`config.mk`:
```
export PLATFORM = asap7
export DESIGN_NAME = fetch_sequencer
export DESIGN_NICKNAME = d
export VERILOG_FILES = /design/src/rtl/mips_pkg.sv /design/src/rtl/pair_fifo.sv /design/src/rtl/fetch_sequencer.sv
export SDC_FILE = /design/constraint.sdc
export NUM_CORES = 1
export LEC_CHECK = 0
export ABC_AREA = 0
export BUFFER_PORTS_ARGS = -buffer_cell BUFx2_ASAP7_75t_R
export CAP_MARGIN = 20
export CORE_ASPECT_RATIO = 1.75
export CORE_UTILIZATION = 59
export CORNER = TC
export DETAILED_ROUTE_END_ITERATION = 7
export PLACE_DENSITY = 0.87
export SLEW_MARGIN = 20
export SYNTH_ARGS = -nofsm -noshare
export SYNTH_HDL_FRONTEND = slang
export SYNTH_SLANG_ARGS = --single-unit
```
`constraint.sdc`:
```
# times in ps, capacitances in fF
create_clock -name clk -period 410 [get_ports clk]
set_input_delay 20.5 -clock clk [delete_from_list [all_inputs] [get_ports clk]]
set_output_delay 20.5 -clock clk [all_outputs]
set_load 2 [all_outputs]
```
`src/rtl/mips_pkg.sv`:
```
// Shared fetch-side types: the queued instruction-pair record and the next-PC source encoding.
package mips_pkg;

   localparam int unsigned FETCH_PAIR_BYTES = 8;

   typedef struct packed {
      logic [31:0] pc;
      logic [31:0] instr0;
      logic [31:0] instr1;
      logic        ok0;
      logic        ok1;
   } fetch_pair_t;

   typedef enum logic [2:0] {
      NEXTPC_RST    = 3'd0,
      NEXTPC_REDIR0 = 3'd1,
      NEXTPC_REDIR1 = 3'd2,
      NEXTPC_HOLD   = 3'd3,
      NEXTPC_PRED   = 3'd4,
      NEXTPC_SEQ    = 3'd5
   } nextpc_sel_e;

   function automatic logic [31:0] pair_base(input logic [31:0] pc);
      return {pc[31:3], 3'b000};
   endfunction

endpackage

```
`src/rtl/pair_fifo.sv`:
```
// Circular queue of fetched instruction pairs with a synchronous flush that empties it in one cycle.
module pair_fifo
   import mips_pkg::*;
#(
   parameter int unsigned DEPTH = 4
) (
   input  logic                     clk,
   input  logic                     reset,
   input  logic                     flush_i,
   input  logic                     enq_i,
   input  fetch_pair_t              enq_data_i,
   input  logic                     deq_i,
   output fetch_pair_t              head_o,
   output logic [$clog2(DEPTH):0]   count_o,
   output logic                     full_o,
   output logic                     empty_o
);

   localparam int unsigned AW = $clog2(DEPTH);
   localparam logic [AW:0] DEPTH_C = (AW + 1)'(DEPTH);

   fetch_pair_t   mem_q [DEPTH];
   logic [AW-1:0] rd_ptr_q, rd_ptr_d;
   logic [AW-1:0] wr_ptr_q, wr_ptr_d;
   logic [AW:0]   count_q, count_d;
   logic          do_enq_s, do_deq_s;

   assign full_o   = (count_q == DEPTH_C);
   assign empty_o  = (count_q == '0);
   assign do_enq_s = enq_i & ~full_o;
   assign do_deq_s = deq_i & ~empty_o;
   assign count_o  = count_q;
   assign head_o   = mem_q[rd_ptr_q];

   // Pointer and occupancy next state; flush wins over any enqueue/dequeue.
   always_comb begin
      rd_ptr_d = rd_ptr_q;
      wr_ptr_d = wr_ptr_q;
      count_d  = count_q;
      if (flush_i) begin
         rd_ptr_d = '0;
         wr_ptr_d = '0;
         count_d  = '0;
      end else begin
         if (do_enq_s) begin
            wr_ptr_d = wr_ptr_q + AW'(1);
         end else begin
            wr_ptr_d = wr_ptr_q;
         end
         if (do_deq_s) begin
            rd_ptr_d = rd_ptr_q + AW'(1);
         end else begin
            rd_ptr_d = rd_ptr_q;
         end
         case ({do_enq_s, do_deq_s})
            2'b10:   count_d = count_q + (AW + 1)'(1);
            2'b01:   count_d = count_q - (AW + 1)'(1);
            default: count_d = count_q;
         endcase
      end
   end

   // Pointer and occupancy registers.
   always_ff @(posedge clk) begin
      if (reset) begin
         rd_ptr_q <= '0;
         wr_ptr_q <= '0;
         count_q  <= '0;
      end else begin
         rd_ptr_q <= rd_ptr_d;
         wr_ptr_q <= wr_ptr_d;
         count_q  <= count_d;
      end
   end

   // Payload storage; contents are only meaningful below count, so no reset is needed.
   always_ff @(posedge clk) begin
      if (do_enq_s && !flush_i && !reset) begin
         mem_q[wr_ptr_q] <= enq_data_i;
      end
   end

endmodule

```
`src/rtl/fetch_sequencer.sv`:
```
// Owns the dual-issue fetch PC, picks the next PC by priority and queues fetched pairs for decode.
module fetch_sequencer
   import mips_pkg::*;
#(
   parameter int unsigned DEPTH    = 4,
   parameter logic [31:0] RESET_PC = 32'h0000_0000
) (
   input  logic                   clk,
   input  logic                   reset,
   input  logic                   stallf,
   output logic [31:0]            fetch_pc,
   input  logic [31:0]            fetch_instr0,
   input  logic [31:0]            fetch_instr1,
   input  logic                   pred_taken,
   input  logic [31:0]            pred_target,
   input  logic                   redir0_valid,
   input  logic [31:0]            redir0_target,
   input  logic                   redir1_valid,
   input  logic [31:0]            redir1_target,
   output logic                   deq_valid,
   input  logic                   deq_ready,
   output logic [31:0]            deq_pc,
   output logic [31:0]            deq_instr0,
   output logic [31:0]            deq_instr1,
   output logic                   deq_slot0_ok,
   output logic                   deq_slot1_ok,
   output logic [$clog2(DEPTH):0] count,
   output logic                   full,
   output logic                   empty
);

   logic [31:0] fetch_pc_q, fetch_pc_d;
   logic [31:0] base_s, seq_pc_s;
   logic        redirect_s, enq_s, deq_s, slot0_taken_s;
   nextpc_sel_e sel_s;
   fetch_pair_t enq_pair_s, head_s;

   assign redirect_s = redir0_valid | redir1_valid;
   assign enq_s      = ~stallf & ~full & ~redirect_s;
   assign deq_valid  = ~empty & ~redirect_s;
   assign deq_s      = deq_valid & deq_ready;
   assign base_s     = pair_base(fetch_pc_q);
   assign seq_pc_s   = base_s + 32'(FETCH_PAIR_BYTES);

   // A taken slot-0 branch whose target is not the fall-through word takes slot 1 off the path.
   assign slot0_taken_s = ~fetch_pc_q[2] & pred_taken & (pred_target != (base_s + 32'd4));

   assign enq_pair_s.pc     = base_s;
   assign enq_pair_s.instr0 = fetch_instr0;
   assign enq_pair_s.instr1 = fetch_instr1;
   assign enq_pair_s.ok0    = ~fetch_pc_q[2];
   assign enq_pair_s.ok1    = ~slot0_taken_s;

   // Next-PC source selection, highest priority first.
   always_comb begin
      sel_s = NEXTPC_SEQ;
      if (reset) begin
         sel_s = NEXTPC_RST;
      end else if (redir0_valid) begin
         sel_s = NEXTPC_REDIR0;
      end else if (redir1_valid) begin
         sel_s = NEXTPC_REDIR1;
      end else if (stallf || full) begin
         sel_s = NEXTPC_HOLD;
      end else if (pred_taken) begin
         sel_s = NEXTPC_PRED;
      end else begin
         sel_s = NEXTPC_SEQ;
      end
   end

   // Next-PC value mux.
   always_comb begin
      fetch_pc_d = fetch_pc_q;
      case (sel_s)
         NEXTPC_RST:    fetch_pc_d = RESET_PC;
         NEXTPC_REDIR0: fetch_pc_d = redir0_target;
         NEXTPC_REDIR1: fetch_pc_d = redir1_target;
         NEXTPC_HOLD:   fetch_pc_d = fetch_pc_q;
         NEXTPC_PRED:   fetch_pc_d = pred_target;
         NEXTPC_SEQ:    fetch_pc_d = seq_pc_s;
         default:       fetch_pc_d = RESET_PC;
      endcase
   end

   // Fetch PC register.
   always_ff @(posedge clk) begin
      if (reset) begin
         fetch_pc_q <= RESET_PC;
      end else begin
         fetch_pc_q <= fetch_pc_d;
      end
   end

   assign fetch_pc = fetch_pc_q;

   pair_fifo #(
      .DEPTH (DEPTH)
   ) u_pair_fifo (
      .clk        (clk),
      .reset      (reset),
      .flush_i    (redirect_s),
      .enq_i      (enq_s),
      .enq_data_i (enq_pair_s),
      .deq_i      (deq_s),
      .head_o     (head_s),
      .count_o    (count),
      .full_o     (full),
      .empty_o    (empty)
   );

   assign deq_pc       = deq_valid ? head_s.pc     : 32'h0000_0000;
   assign deq_instr0   = deq_valid ? head_s.instr0 : 32'h0000_0000;
   assign deq_instr1   = deq_valid ? head_s.instr1 : 32'h0000_0000;
   assign deq_slot0_ok = deq_valid ? head_s.ok0    : 1'b0;
   assign deq_slot1_ok = deq_valid ? head_s.ok1    : 1'b0;

endmodule

```
== Word level (Yosys, flattened, before mapping) ==
Memories as Yosys holds them, arrays and structs flattened. A register that Yosys moved wholly into a read port is not among the register bits.
Cells that the tools add are included.
Storage, ports and cells
  bits in writable memories: 380
  output and inout port bits: 136
  memories: 1
  input bits: 167
  bits in registers: 39
Cells by class
  bitwise logic cells: 15
  $add $sub $neg: 6
  reductions and logical operators: 8
  equal/unequal tests: 9
  muxes and demuxes: 16
Memories
  u_pair_fifo.mem_q: words 4, bits a word 95, read ports 1, clocked after Yosys merged registers in 1, write ports 1, RTL line pair_fifo.sv:22  | fetch_pair_t mem_q [DEPTH];
Operators by type and width (count)
  32-bit one-hot mux with 5 select lines: 1
  32-bit two-way mux: 3
  32-bit by 3-bit adder with 32-bit output (second input constant): 1
  32-bit by 4-bit adder with 32-bit output (second input constant): 1
  32-bit inequality test: 1
  3-bit two-way mux: 4
  3-bit equality test (second input constant): 3
  1-bit bitwise AND: 8
  3-bit by 2-bit equality test with 1-bit output (second input constant): 2
  1-bit NOT: 6
  3-bit one-hot mux with 2 select lines: 1
  1-bit two-way mux: 5
  2-bit by 1-bit adder with 2-bit output (second input constant): 2
  2-bit two-way mux: 2
  3-bit by 1-bit adder with 3-bit output (second input constant): 1
  3-bit by 1-bit equality test with 1-bit output (second input constant): 1
  3-bit logical NOT: 1
  3-bit by 1-bit subtractor with 3-bit output (second input constant): 1
  2-bit by 1-bit equality test with 1-bit output (second input constant): 1
  2-bit equality test (second input constant): 1
  1-bit logical AND: 2
  1-bit logical NOT: 2
  2-bit nonzero test: 1
  2-bit OR reduction: 1
  other kinds (2): 2

== Logic depth before layout (Yosys ltp) ==
Gate-level depths: netlist of run 1.
  depth in word-level cells: 9
  gate-level depth with buffers: 9
  mapped depth without buffers: 5

== Hierarchy ==
Synthesis of run 1 repeated with hierarchy kept, for this count alone.
Second synthesis, totals
  cell total of the unflattened synthesis: 2671
  area total of the unflattened synthesis: 319.783 µm²
Modules (own cells, without submodules)
  pair_fifo: instances 1, sequential area each 116.932 µm², area an instance 267.995 µm², cells an instance 2203
  fetch_sequencer: instances 1, sequential area each 9.331 µm², area an instance 51.788 µm², cells an instance 468

== Worst setup path before layout of run 1 ==
Ideal clock, no wire load.
  kind: reg-to-reg
  start point: register fetch_pc_q[4], in the netlist fetch_pc[4]
  end point: register fetch_pc_q[23], in the netlist fetch_pc[23]
  path buffers: 3
  required time: 389.7 ps
  cell stages (with the launch flop): 9
  setup slack: 108.5 ps
  arrival: 281.2 ps
  cell sequence: DFFHQNx1 -> BUFx6f -> OR5x1 -> BUFx3 -> OR3x2 -> BUFx6f -> OR3x1 -> NAND2x1 -> AO32x2
Between the ends
  longest elaborated chain between the ends: 2
Ends and longest elaborated chain
  start: declaration: RTL line fetch_sequencer.sv:32  | logic [31:0] fetch_pc_q, fetch_pc_d;
  start signal: assignment: RTL line fetch_sequencer.sv:91  | fetch_pc_q <= fetch_pc_d;
  32-bit by 4-bit adder with 32-bit output: RTL line fetch_sequencer.sv:43  | assign seq_pc_s = base_s + 32'(FETCH_PAIR_BYTES);
  32-bit one-hot mux with 5 select lines: RTL line fetch_sequencer.sv:75  | case (sel_s)
Every way passes these cells.
A chain may end at the register's enable or synchronous reset.

== Worst setup path in the final report of run 1 ==
  start point: register u_pair_fifo.count_q[0], in the netlist u_pair_fifo.count_o[0]
  end point: output deq_instr1[10]
Between the ends
  longest elaborated chain between the ends: 4
Ends and longest elaborated chain
  start: declaration: RTL line pair_fifo.sv:25  | logic [AW:0] count_q, count_d;
  start signal: assignment: RTL line pair_fifo.sv:72  | count_q <= count_d;
  3-bit logical NOT: RTL line pair_fifo.sv:29  | assign empty_o = (count_q == '0);
  1-bit NOT: RTL line fetch_sequencer.sv:40  | assign deq_valid = ~empty & ~redirect_s;
  1-bit bitwise AND: RTL line fetch_sequencer.sv:40
  32-bit two-way mux: RTL line fetch_sequencer.sv:114  | assign deq_instr1 = deq_valid ? head_s.instr1 : 32'h0000_0000;
  end: declaration: RTL line fetch_sequencer.sv:24  | output logic [31:0] deq_instr1,
Every way passes these cells.

==> results.toml, run 1 <==
[run_status]
status = "complete, no violations"

[critical_path]
rrSetupSlack_ps = 44
timing.rr.end = "fetch_pc[29]"
required_ps = 390
r2r_start = "fetch_pc[6]"
rr_worst_depth = 6
endpoint_kind = "output pin"
start_kind = "register"
critPathMaxFanout = 21
crit_type = "reg -> out"
worstPathArrival_ps = 373

[synth]
synth_seq_cells = 421
yosysWarnings = 1
syn_inst = 2429
yosysTopAreaCellShare_pct = 40.6
synth_area_per_cell_sq_um = 0.125
synthFlopType = "DFFHQNx1"
synth.most_common_cell = "DFFHQNx1"
yosys.area.top_type = "DFFHQNx1"
ys_seq_area_share_pct = 40.6
syn_area_sq_um = 302
ys_top_cells_by_count = "DFFHQNx1, NAND2x1, AO21x1, INVx1, OA21x2"
synthDistinctLibCells = 37
async_flop_share_pct = 0
synth.area.top_cells = "DFFHQNx1, NAND2x1, OA211x2"

[min_path]
hp-start = "fetch_instr0[24]"
hold_depth = 5
holdPathEnd = "u_pair_fifo.mem_q[0][58]"
hp-class = "in -> reg"

[floorplan]
die_w_um = 19.1
rows = 110
initial_core_util_pct = 59.7
core_area_sq_um = 507
io_pins = 303
die_y_um = 32.0
dieArea_sq_um = 611

[sta]
finalCritPeriodShare_pct = 95.9
rsz0062_at_grt = "false"
layout_min_cycle_time_ps = 393
timing.hold.ws_ps = 4.27
finalHoldViolCount = 0
tns_ps = 0
max-slew-margin-rel_pct = 48.9
finalSetupViolCount = 0
fin_skew_ps = 9.96
setup_slack_ps = 17.0
drv_slew = 0
clock.fmax_mhz = 2540
worst_pin_slew_ps = 163

[layout]
syn_to_final_growth_pct = 17.9
finalNetCount = 3142
post-route-cell-area_sq_um = 357
layoutNonFillerInstCount = 3208
drive_gt1_share_pct = 48.5
antenna_cells = 0

[routing]
viasPerCell = 7.54
post_drt_wl_per_cell_um = 2.33
num_vias = 24200
drtAntennaViolNets = 0
route.detailed.drc = 0
drt_iter0_drc = 715
wl_mm = 7.47
first_pass_iters = 6

[power]
p_int_mw = 2.15
p_leak_nw = 358
p_per_area_nw_per_um2 = 8020
comb_power_share_pct = 19.5
p_clk_share_pct = 27.8
seqPwrFrac_pct = 52.7
max-vdd-ir-drop_v = 0.00385
p_sw_share_pct = 25.0
p_switching_mw = 0.715

[placed_design]
dp.final_hpwl_mm = 4.84
gp_congestion = 0.599
io_buffers = 299
dp_cells = 2782
placed_cell_area_sq_um = 320
dp_slack_ps = 64.2

[clock_tree]
cts_buffers = 21
insertion_delay_ps = 93
cts.path.max_buffers = 3
cts_root_buf = "BUFx8"
clock-sinks = 421
cts_tree = "built"
htreeDepth = 1
clk_pin_slew_ps = 19

[global_routing]
use_m3_pct = 32.6
grt_pass1_vias = 23200
grt_first_pass_wirelength_mm = 11.6
grt_max_degree = 96
m2_usage_pct = 28.8
busiest_layer = "M3"
globalRouteTotalUtil_pct = 14.4
grt-ovfl-total = 0
gr-usage-m4_pct = 3.80

[job]
cap_viol_max_count = 0
## through the flow
step	power, mW	utilization (%)
floorplan	1.93	-
global placement	1.99	63.1
detailed placement	2.00	63.1
CTS	2.85	70.2
global route	2.92	70.4
finish	2.86	70.4
## state kept, by name, summed over array words and instances, names as in the netlist, named ones only
signal,count
fetch_pc,32
u_pair_fifo.rd_ptr_q,2
u_pair_fifo.mem_q,380
u_pair_fifo.wr_ptr_q,2
u_pair_fifo.count_o,3
## power by group through the flow
| stage | Clock (mW) | Sequential [mW] | Combinational, mW |
|---|---|---|---|
| floorplan | 0 | 1.53 | 0.402 |
| global placement | 0 | 1.55 | 0.446 |
| detailed placement | 0 | 1.55 | 0.453 |
| CTS | 0.797 | 1.51 | 0.545 |
| global route | 0.828 | 1.51 | 0.580 |
| finish | 0.794 | 1.51 | 0.558 |
## timing repair
item / 4_1_cts / 5_1_grt
hold buffers: 381 / 2
pin swaps: 0 / 0
resized for setup: 3 / 1
setup endpoints to repair: 89 / 48
setup buffers: 0 / 7
endpoints found under the hold margin: 297 / 2
## worst max-delay path, stage by stage (launching register included)
cell	delay, ps
DFFHQNx1	81
AND3x1	47
NOR2x2	44
BUFx6f	44
OA21x2	25
BUFx2	22
## final cells by class
class                   count  area [sq um]
inverters                 234          10.3
well taps                 220          6.42
flip-flops and latches    421           123
clock buffers              32          7.63
tie cells                   3         0.131
multi-input cells        1529           151
clock inverters             4         0.335
repair buffers            765          58.3
fillers                  2137           150
## worst max path at each step
stage / from / endpoint / slack [ps] / depth (start not counted)
after floorplan: fetch_pc[4] / fetch_pc[23] / 109 / 8
after global placement: u_pair_fifo.count_o[0] / u_pair_fifo.mem_q[2][56] / 70 / 6
after detailed placement: u_pair_fifo.count_o[0] / u_pair_fifo.mem_q[2][2] / 64 / 6
after CTS: register / deq_pc[4] / 0.3 / 5
after global routing: u_pair_fifo.count_o[0] / deq_instr1[3] / 4 / 5
final: u_pair_fifo.count_o[0] / deq_instr1[10] / 17 / 5
## kinds of logic after synthesis
group                     count (synthesis)  synth area share (%)
and+or+nand+nor                         702                  20.5
buffers and inverters                   478                  9.54
xor gates and xnor gates                 29                  1.55
AOI/OAI and AO/OA                       798                  27.8
other                                     1                0.0145
DFF                                     421                  40.6
## cells in the final DEF (no fill, tap or decap), drive strengths merged, types with 12 or more instances in the layout
cell type    n
BUF        797
DFFHQN     421
NAND2      334
AO21       271
INV        238
OA21       224
OA211      213
AND2       141
NOR2       134
OR3         36
XOR2        21
AO221       18
AO32        18
OR4         17
AO222       15
AND4        14
AOI21       14
OR2         12
## layer usage
metal  vias to the layer above  wire (um)  part of all wire [%]
M7                           -          0                     0
M6                           0          0                     0
M5                           2        358                   4.8
M4                         308        908                    12
M3                        1943       3920                    52
M2                       12800       2280                    31
M1                        9169          -                     -
(Power assumes the default switching activity.)
==> run 2: changes to the inputs <==
--- a/config.mk
+++ b/config.mk
@@ -5,14 +5,13 @@
 export SDC_FILE = /design/constraint.sdc
 export NUM_CORES = 1
 export LEC_CHECK = 0
-export ABC_AREA = 0
 export BUFFER_PORTS_ARGS = -buffer_cell BUFx2_ASAP7_75t_R
 export CAP_MARGIN = 20
 export CORE_ASPECT_RATIO = 1.75
-export CORE_UTILIZATION = 59
+export CORE_UTILIZATION = 53
 export CORNER = TC
 export DETAILED_ROUTE_END_ITERATION = 7
-export PLACE_DENSITY = 0.87
+export PLACE_DENSITY = 0.82
 export SLEW_MARGIN = 20
 export SYNTH_ARGS = -nofsm -noshare
 export SYNTH_HDL_FRONTEND = slang
==> constraint.sdc (replaced) <==
# times in ps, capacitances in fF
create_clock -name clk -period 320 [get_ports clk]
set_input_delay 16 -clock clk [delete_from_list [all_inputs] [get_ports clk]]
set_output_delay 16 -clock clk [all_outputs]
set_load 2 [all_outputs]
==> run 2 against run 1 <==
The run now ends with setup timing unresolved. Register-to-register slack lost 41 ps. Critical path depth decreased by 1. Setup slack worse by 120 ps. First-iteration DRC count down 14%. Cell area rose by 5.4%. Power rose by 29%. Via count is 2.2% higher. Flip-flop and latch count unchanged.
==> results.toml, run 2 (synthesis gave the netlist of run 1 again) <==
[layout]
largest_reg_flops = 380
mostFrequentLayoutCells = "BUFx2, DFFHQNx1, NAND2x1, AO21x1, INVx1"
fillers = 2445
post-route-cell-area_sq_um = 376
drive_gt1_share_pct = 50.9
finalNetCount = 3263
layout_commonest_cell = "BUFx2"
largest_register = "u_pair_fifo.mem_q"
syn_to_final_growth_pct = 24.3
multi_input_area_sq_um = 152
antenna_cells = 0
ff_latch_area_sq_um = 123

[min_path]
hold_depth = 5
hp-class = "in -> reg"

[run_status]
violations = "setup timing"
status = "finished with violations"

[sta]
fin_skew_ps = 11.8
max-slew-margin-rel_pct = 38.4
finalSetupViolCount = 96
timing.hold.ws_ps = 6.99
setup_slack_ps = -106
finalHoldViolCount = 0
clock.fmax_mhz = 2350
worst_pin_slew_ps = 197
layout_min_cycle_time_ps = 426
drv_slew = 0
finalCritPeriodShare_pct = 133
rsz0062_at_grt = "true"

[power]
p_int_mw = 2.75
p_clk_share_pct = 27.9
max-vdd-ir-drop_v = 0.00596
seqPwrFrac_pct = 52.0
p_sw_share_pct = 25.5
p_per_area_nw_per_um2 = 9820
p_switching_mw = 0.942
comb_power_share_pct = 20.1
p_leak_nw = 402

[global_routing]
gr-usage-m4_pct = 3.70
grt_first_pass_wirelength_mm = 12.1
globalRouteTotalUtil_pct = 13.8
grt-ovfl-total = 0
grt_pass1_vias = 23800
m2_usage_pct = 26.8
grt_max_degree = 96
busiest_layer = "M3"
use_m3_pct = 31.8

[placed_design]
gp_congestion = 0.594
placed_cell_area_sq_um = 325
io_buffers = 299
dp.final_hpwl_mm = 4.98

[floorplan]
dieArea_sq_um = 674
io_pins = 303
initial_core_util_pct = 53.7
die_w_um = 20.1
die_y_um = 33.6
core_area_sq_um = 563
rows = 116

[routing]
post_drt_wl_per_cell_um = 2.37
first_pass_iters = 4
viasPerCell = 7.39
route.detailed.drc = 0
wl_m2_mm = 2.44
dr_wl_m4_um = 920
num_vias = 24700
wl_m3_mm = 4.19
wl_mm = 7.93
drtAntennaViolNets = 0
drt_iter0_drc = 612

[critical_path]
path_buf_inv = 2
rr_worst_depth = 9
critPathTopFamily = "compound AO/OA/AOI/OAI gates"
required_ps = 304
critPathMaxFanout = 95
endpoint_kind = "output pin"
worstPathArrival_ps = 410
start_kind = "register"
path_cells = "BUFx16f > OA211x2 > OA21x2 > BUFx3"
crit_type = "reg -> out"
critical_path.max_stage_delay_ps = 91
cp_slowest_cell = "OA211x2"
cp.depth = 4

[clock_tree]
clk_pin_slew_ps = 20
cts_buffers = 21
cts_root_buf = "BUFx8"
insertion_delay_ps = 96
clock-sinks = 421
cts.path.max_buffers = 3
cts_tree = "built"
htreeDepth = 1

[job]
cap_viol_max_count = 0
[run 2: cell types whose count changed in the layout (fill, tap and decap cells not counted), moves of 2 or more]
cell	delta
BUFx6f	+38
BUFx2	+20
INVx3	+5
AND2x2	-2
NAND2x2	+10
BUFx12f	+20
NAND2x1	-10
BUFx3	+27
BUFx16f	+4
AO21x1	-2
BUFx24	+2
AO21x2	+2
AND2x4	+2
[run 2: timing repair]
| action | 4_1_cts | 5_1_grt |
|---|---|---|
| pin swaps | 9 | 37 |
| setup buffers | 8 | 0 |
| endpoints found under the hold margin | 297 | 0 |
| resized for setup | 126 | 58 |
| hold buffers | 452 | 0 |
| setup endpoints to repair | 96 | 187 |
| cloned | 10 | 3 |
[run 2: path summary, 6_finish.rpt]
path                                          startpoint                        to  slack [ps]
worst max-delay path                            register                deq_pc[14]        -106
worst min-delay path                   redir0_target[16]              fetch_pc[16]           7
worst max register to register    u_pair_fifo.count_o[2]  u_pair_fifo.mem_q[1][34]           4
worst min register to register  u_pair_fifo.mem_q[2][27]  u_pair_fifo.mem_q[2][27]          65
[run 2: worst min-delay path, stage by stage]
cell	delay (ps)
BUFx2	16
BUFx2	18
AO222x2	28
AO21x1	17
OA21x2	22
[run 2: layout make-up]
type	count	share of cell area, %
flip-flops and latches	421	32.7
clock buffers	26	1.90
repair buffers	886	20.2
clock inverters	10	0.302
well taps	232	1.80
tie cells	3	0.0349
inverters	234	2.74
multi-input cells	1529	40.3
[run 2: power by group through the flow]
stage                     Sequential [mW]  Combinational [mW]  Clock (mW)
after floorplan                      1.96               0.515           0
after global placement               1.97               0.594           0
after detailed placement             1.97               0.604           0
after CTS                            1.92               0.726        1.04
after global routing                 1.93               0.774        1.08
final                                1.92               0.743        1.03
[run 2: layer usage]
metal,vias up,part of all wire [%]
M1,9413,-
M2,13100,31
M3,1885,53
M4,303,12
M5,4,4.8
M6,0,0
M7,-,0
[run 2: metrics by stage]
stage	std cells	setup TNS, ps	setup slack [ps]	util, %	total power [mW]
2_1_floorplan	2431	0	18.5	-	2.47
5_1_grt	3341	-7383	-113	66.8	3.78
4_1_cts	3338	-3164	-37.8	66.3	3.68
6_report	3341	-6379	-106	66.8	3.69
3_3_place_gp	2832	0	14.6	57.7	2.56
3_5_place_dp	2832	0	11.6	57.7	2.58
==> run 3: changes to the inputs <==
--- a/config.mk
+++ b/config.mk
@@ -15,4 +15,6 @@
 export SLEW_MARGIN = 20
 export SYNTH_ARGS = -nofsm -noshare
 export SYNTH_HDL_FRONTEND = slang
+export SYNTH_HIERARCHICAL = 1
+export SYNTH_MINIMUM_KEEP_SIZE = 0
 export SYNTH_SLANG_ARGS = --single-unit
==> run 3 against run 2 <==
Flip-flop and latch count increased by 12. Setup slack improved by 48 ps. Register-to-register slack worse by 23 ps. Sequential power is 8% lower. Fmax up 13%. The run still ends with setup timing unresolved.
==> results.toml, run 3 <==
[sta]
finalHoldViolCount = 0
tns_ps = -6496
clock.fmax_mhz = 2640
layout_min_cycle_time_ps = 378
rsz0062_at_grt = "true"
setup_slack_ps = -58.1
timing.hold.ws_ps = 4.89
max-slew-margin-rel_pct = 51.0
worst_pin_slew_ps = 157
finalSetupViolCount = 425
drv_slew = 0
finalCritPeriodShare_pct = 118
fin_skew_ps = 9.79

[synth]
synth.area.top_cells = "DFFHQNx1, AO21x1, NOR2x1"
ys_top_cells_by_count = "AO21x1, DFFHQNx1, INVx1, NOR2x1, BUFx2"
synth_comb_area_leader = "compound AO/OA/AOI/OAI gates"
yosysTopAreaCellShare_pct = 39.5
synth_area_per_cell_sq_um = 0.120
syn_area_sq_um = 320
synth.most_common_cell = "AO21x1"
synth_compound_gate_area_share_pct = 28.9
synthXorXnorAreaFrac_pct = 1.26
synthDistinctLibCells = 37
yosysWarnings = 33
yosys.area.top_type = "DFFHQNx1"
synthFlopType = "DFFHQNx1"
ys_seq_area_share_pct = 39.5
synth_fa_ha_area_share_pct = 0
async_flop_share_pct = 0
syn_inst = 2671
synthSimpleGateAreaFrac_pct = 19.6
synth_seq_cells = 433

[routing]
wl_mm = 8.51
post_drt_wl_per_cell_um = 2.38
viasPerCell = 7.45
num_vias = 26600
drt_iter0_drc = 723
drtAntennaViolNets = 0
first_pass_iters = 4
dr_wl_m4_um = 932
route.detailed.drc = 0
wl_m3_mm = 4.61
wl_m2_mm = 2.64

[floorplan]
die_y_um = 34.5
initial_core_util_pct = 53.3
core_area_sq_um = 600
io_pins = 303
die_w_um = 20.6
dieArea_sq_um = 709
rows = 120

[critical_path]
path_buf_inv = 3
critical_path.max_stage_delay_ps = 79
worstPathArrival_ps = 362
path_cells = "BUFx12f > BUFx16f > OA211x2 > AO21x1 > AND2x2 > BUFx3"
endpoint_kind = "output pin"
critPathMaxFanout = 35
cp_slowest_cell = "DFFHQNx3"
start_kind = "register"
critPathTopFamily = "flip-flops"
required_ps = 304
crit_type = "reg -> out"

[placed_design]
placed_cell_area_sq_um = 348
io_buffers = 302
dp_slack_ps = -6.45
dp_cells = 3099
dp.final_hpwl_mm = 5.38
gp_congestion = 0.587

[clock_tree]
cts_root_buf = "BUFx8"
htreeDepth = 1
cts_tree = "built"
cts_buffers = 22
insertion_delay_ps = 95
clk_pin_slew_ps = 19
clock-sinks = 433
cts.path.max_buffers = 3

[global_routing]
grt_first_pass_wirelength_mm = 13.1
grt_pass1_vias = 25600
globalRouteTotalUtil_pct = 14.0
grt_max_degree = 99
grt-ovfl-total = 0

[power]
p_per_area_nw_per_um2 = 8670
p_leak_nw = 417
power_mw = 3.41
max-vdd-ir-drop_v = 0.00474

[layout]
post-route-cell-area_sq_um = 394
mostFrequentLayoutCells = "BUFx2, AO21x1, DFFHQNx1, INVx1, NOR2x1"
antenna_cells = 0
layout_commonest_cell = "BUFx2"
finalNetCount = 3481
syn_to_final_growth_pct = 23.2
largest_register = "u_pair_fifo/mem_q"
layoutNonFillerInstCount = 3570
drive_gt1_share_pct = 41.4
final_util_pct = 65.6
ff_latch_area_sq_um = 126
fillers = 2681
largest_reg_flops = 392
multi_input_area_sq_um = 163

[run_status]
status = "finished with violations"
violations = "setup timing"

[job]
cap_viol_max_count = 0

[min_path]
hp-class = "in -> reg"
run 3: repair_timing:
| item | 4_1_cts | 5_1_grt |
|---|---|---|
| resized for setup | 74 | 10 |
| endpoints found under the hold margin | 298 | 0 |
| pin swaps | 11 | 5 |
| setup endpoints to repair | 273 | 497 |
| cloned | 2 | 3 |
| hold buffers | 417 | 0 |
| setup buffers | 6 | 3 |
run 3: layout make-up:
type	instances	area share (%)
repair buffers	856	18.3
clock inverters	10	0.415
well taps	240	1.78
flip-flops and latches	433	32.1
inverters	342	3.83
clock buffers	30	1.98
multi-input cells	1647	41.4
tie cells	12	0.133
run 3: cells by family (layout without fill, tap and decap cells):
group,after synthesis,in the layout
XOR/XNOR,25,25
flip-flops,433,433
AND/OR/NAND/NOR,706,706
buffers and inverters,590,1238
other,1,12
AO/OA/AOI/OAI,916,916
run 3: path summary, 6_finish.rpt:
| kind | from | end | slack (ps) | cells past startpoint |
|---|---|---|---|---|
| max | register | deq_instr1[15] | -58 | 6 |
| min | redir0_target[18] | fetch_pc[18] | 5 | 4 |
| max reg2reg | fetch_pc[8] | fetch_pc[24] | -20 | 5 |
| min reg2reg | u_pair_fifo/mem_q[0][80] | u_pair_fifo/mem_q[0][80] | 65 | 2 |
run 3: power breakdown:
group | switching, mW | internal, mW | leakage (nW) | total (mW)
Sequential | 0.0390 | 1.73 | 94.6 | 1.77
Clock | 0.575 | 0.525 | 13.3 | 1.10
Combinational | 0.244 | 0.300 | 309 | 0.545
Total | 0.858 | 2.55 | 417 | 3.41
run 3: metal layers:
layer  global-route usage [%]  up-vias
M7                          0        -
M6                          0        0
M5                       3.73        2
M4                       3.22      256
M3                       33.0     2023
M2                       27.4    14200
M1                          -    10100
run 3: worst register-to-register path: stages (launching register included):
cell,delay (ps)
DFFHQNx1,76
OR5x1,57
OR4x1,73
OR3x1,60
XNOR2x1,30
AO32x1,33
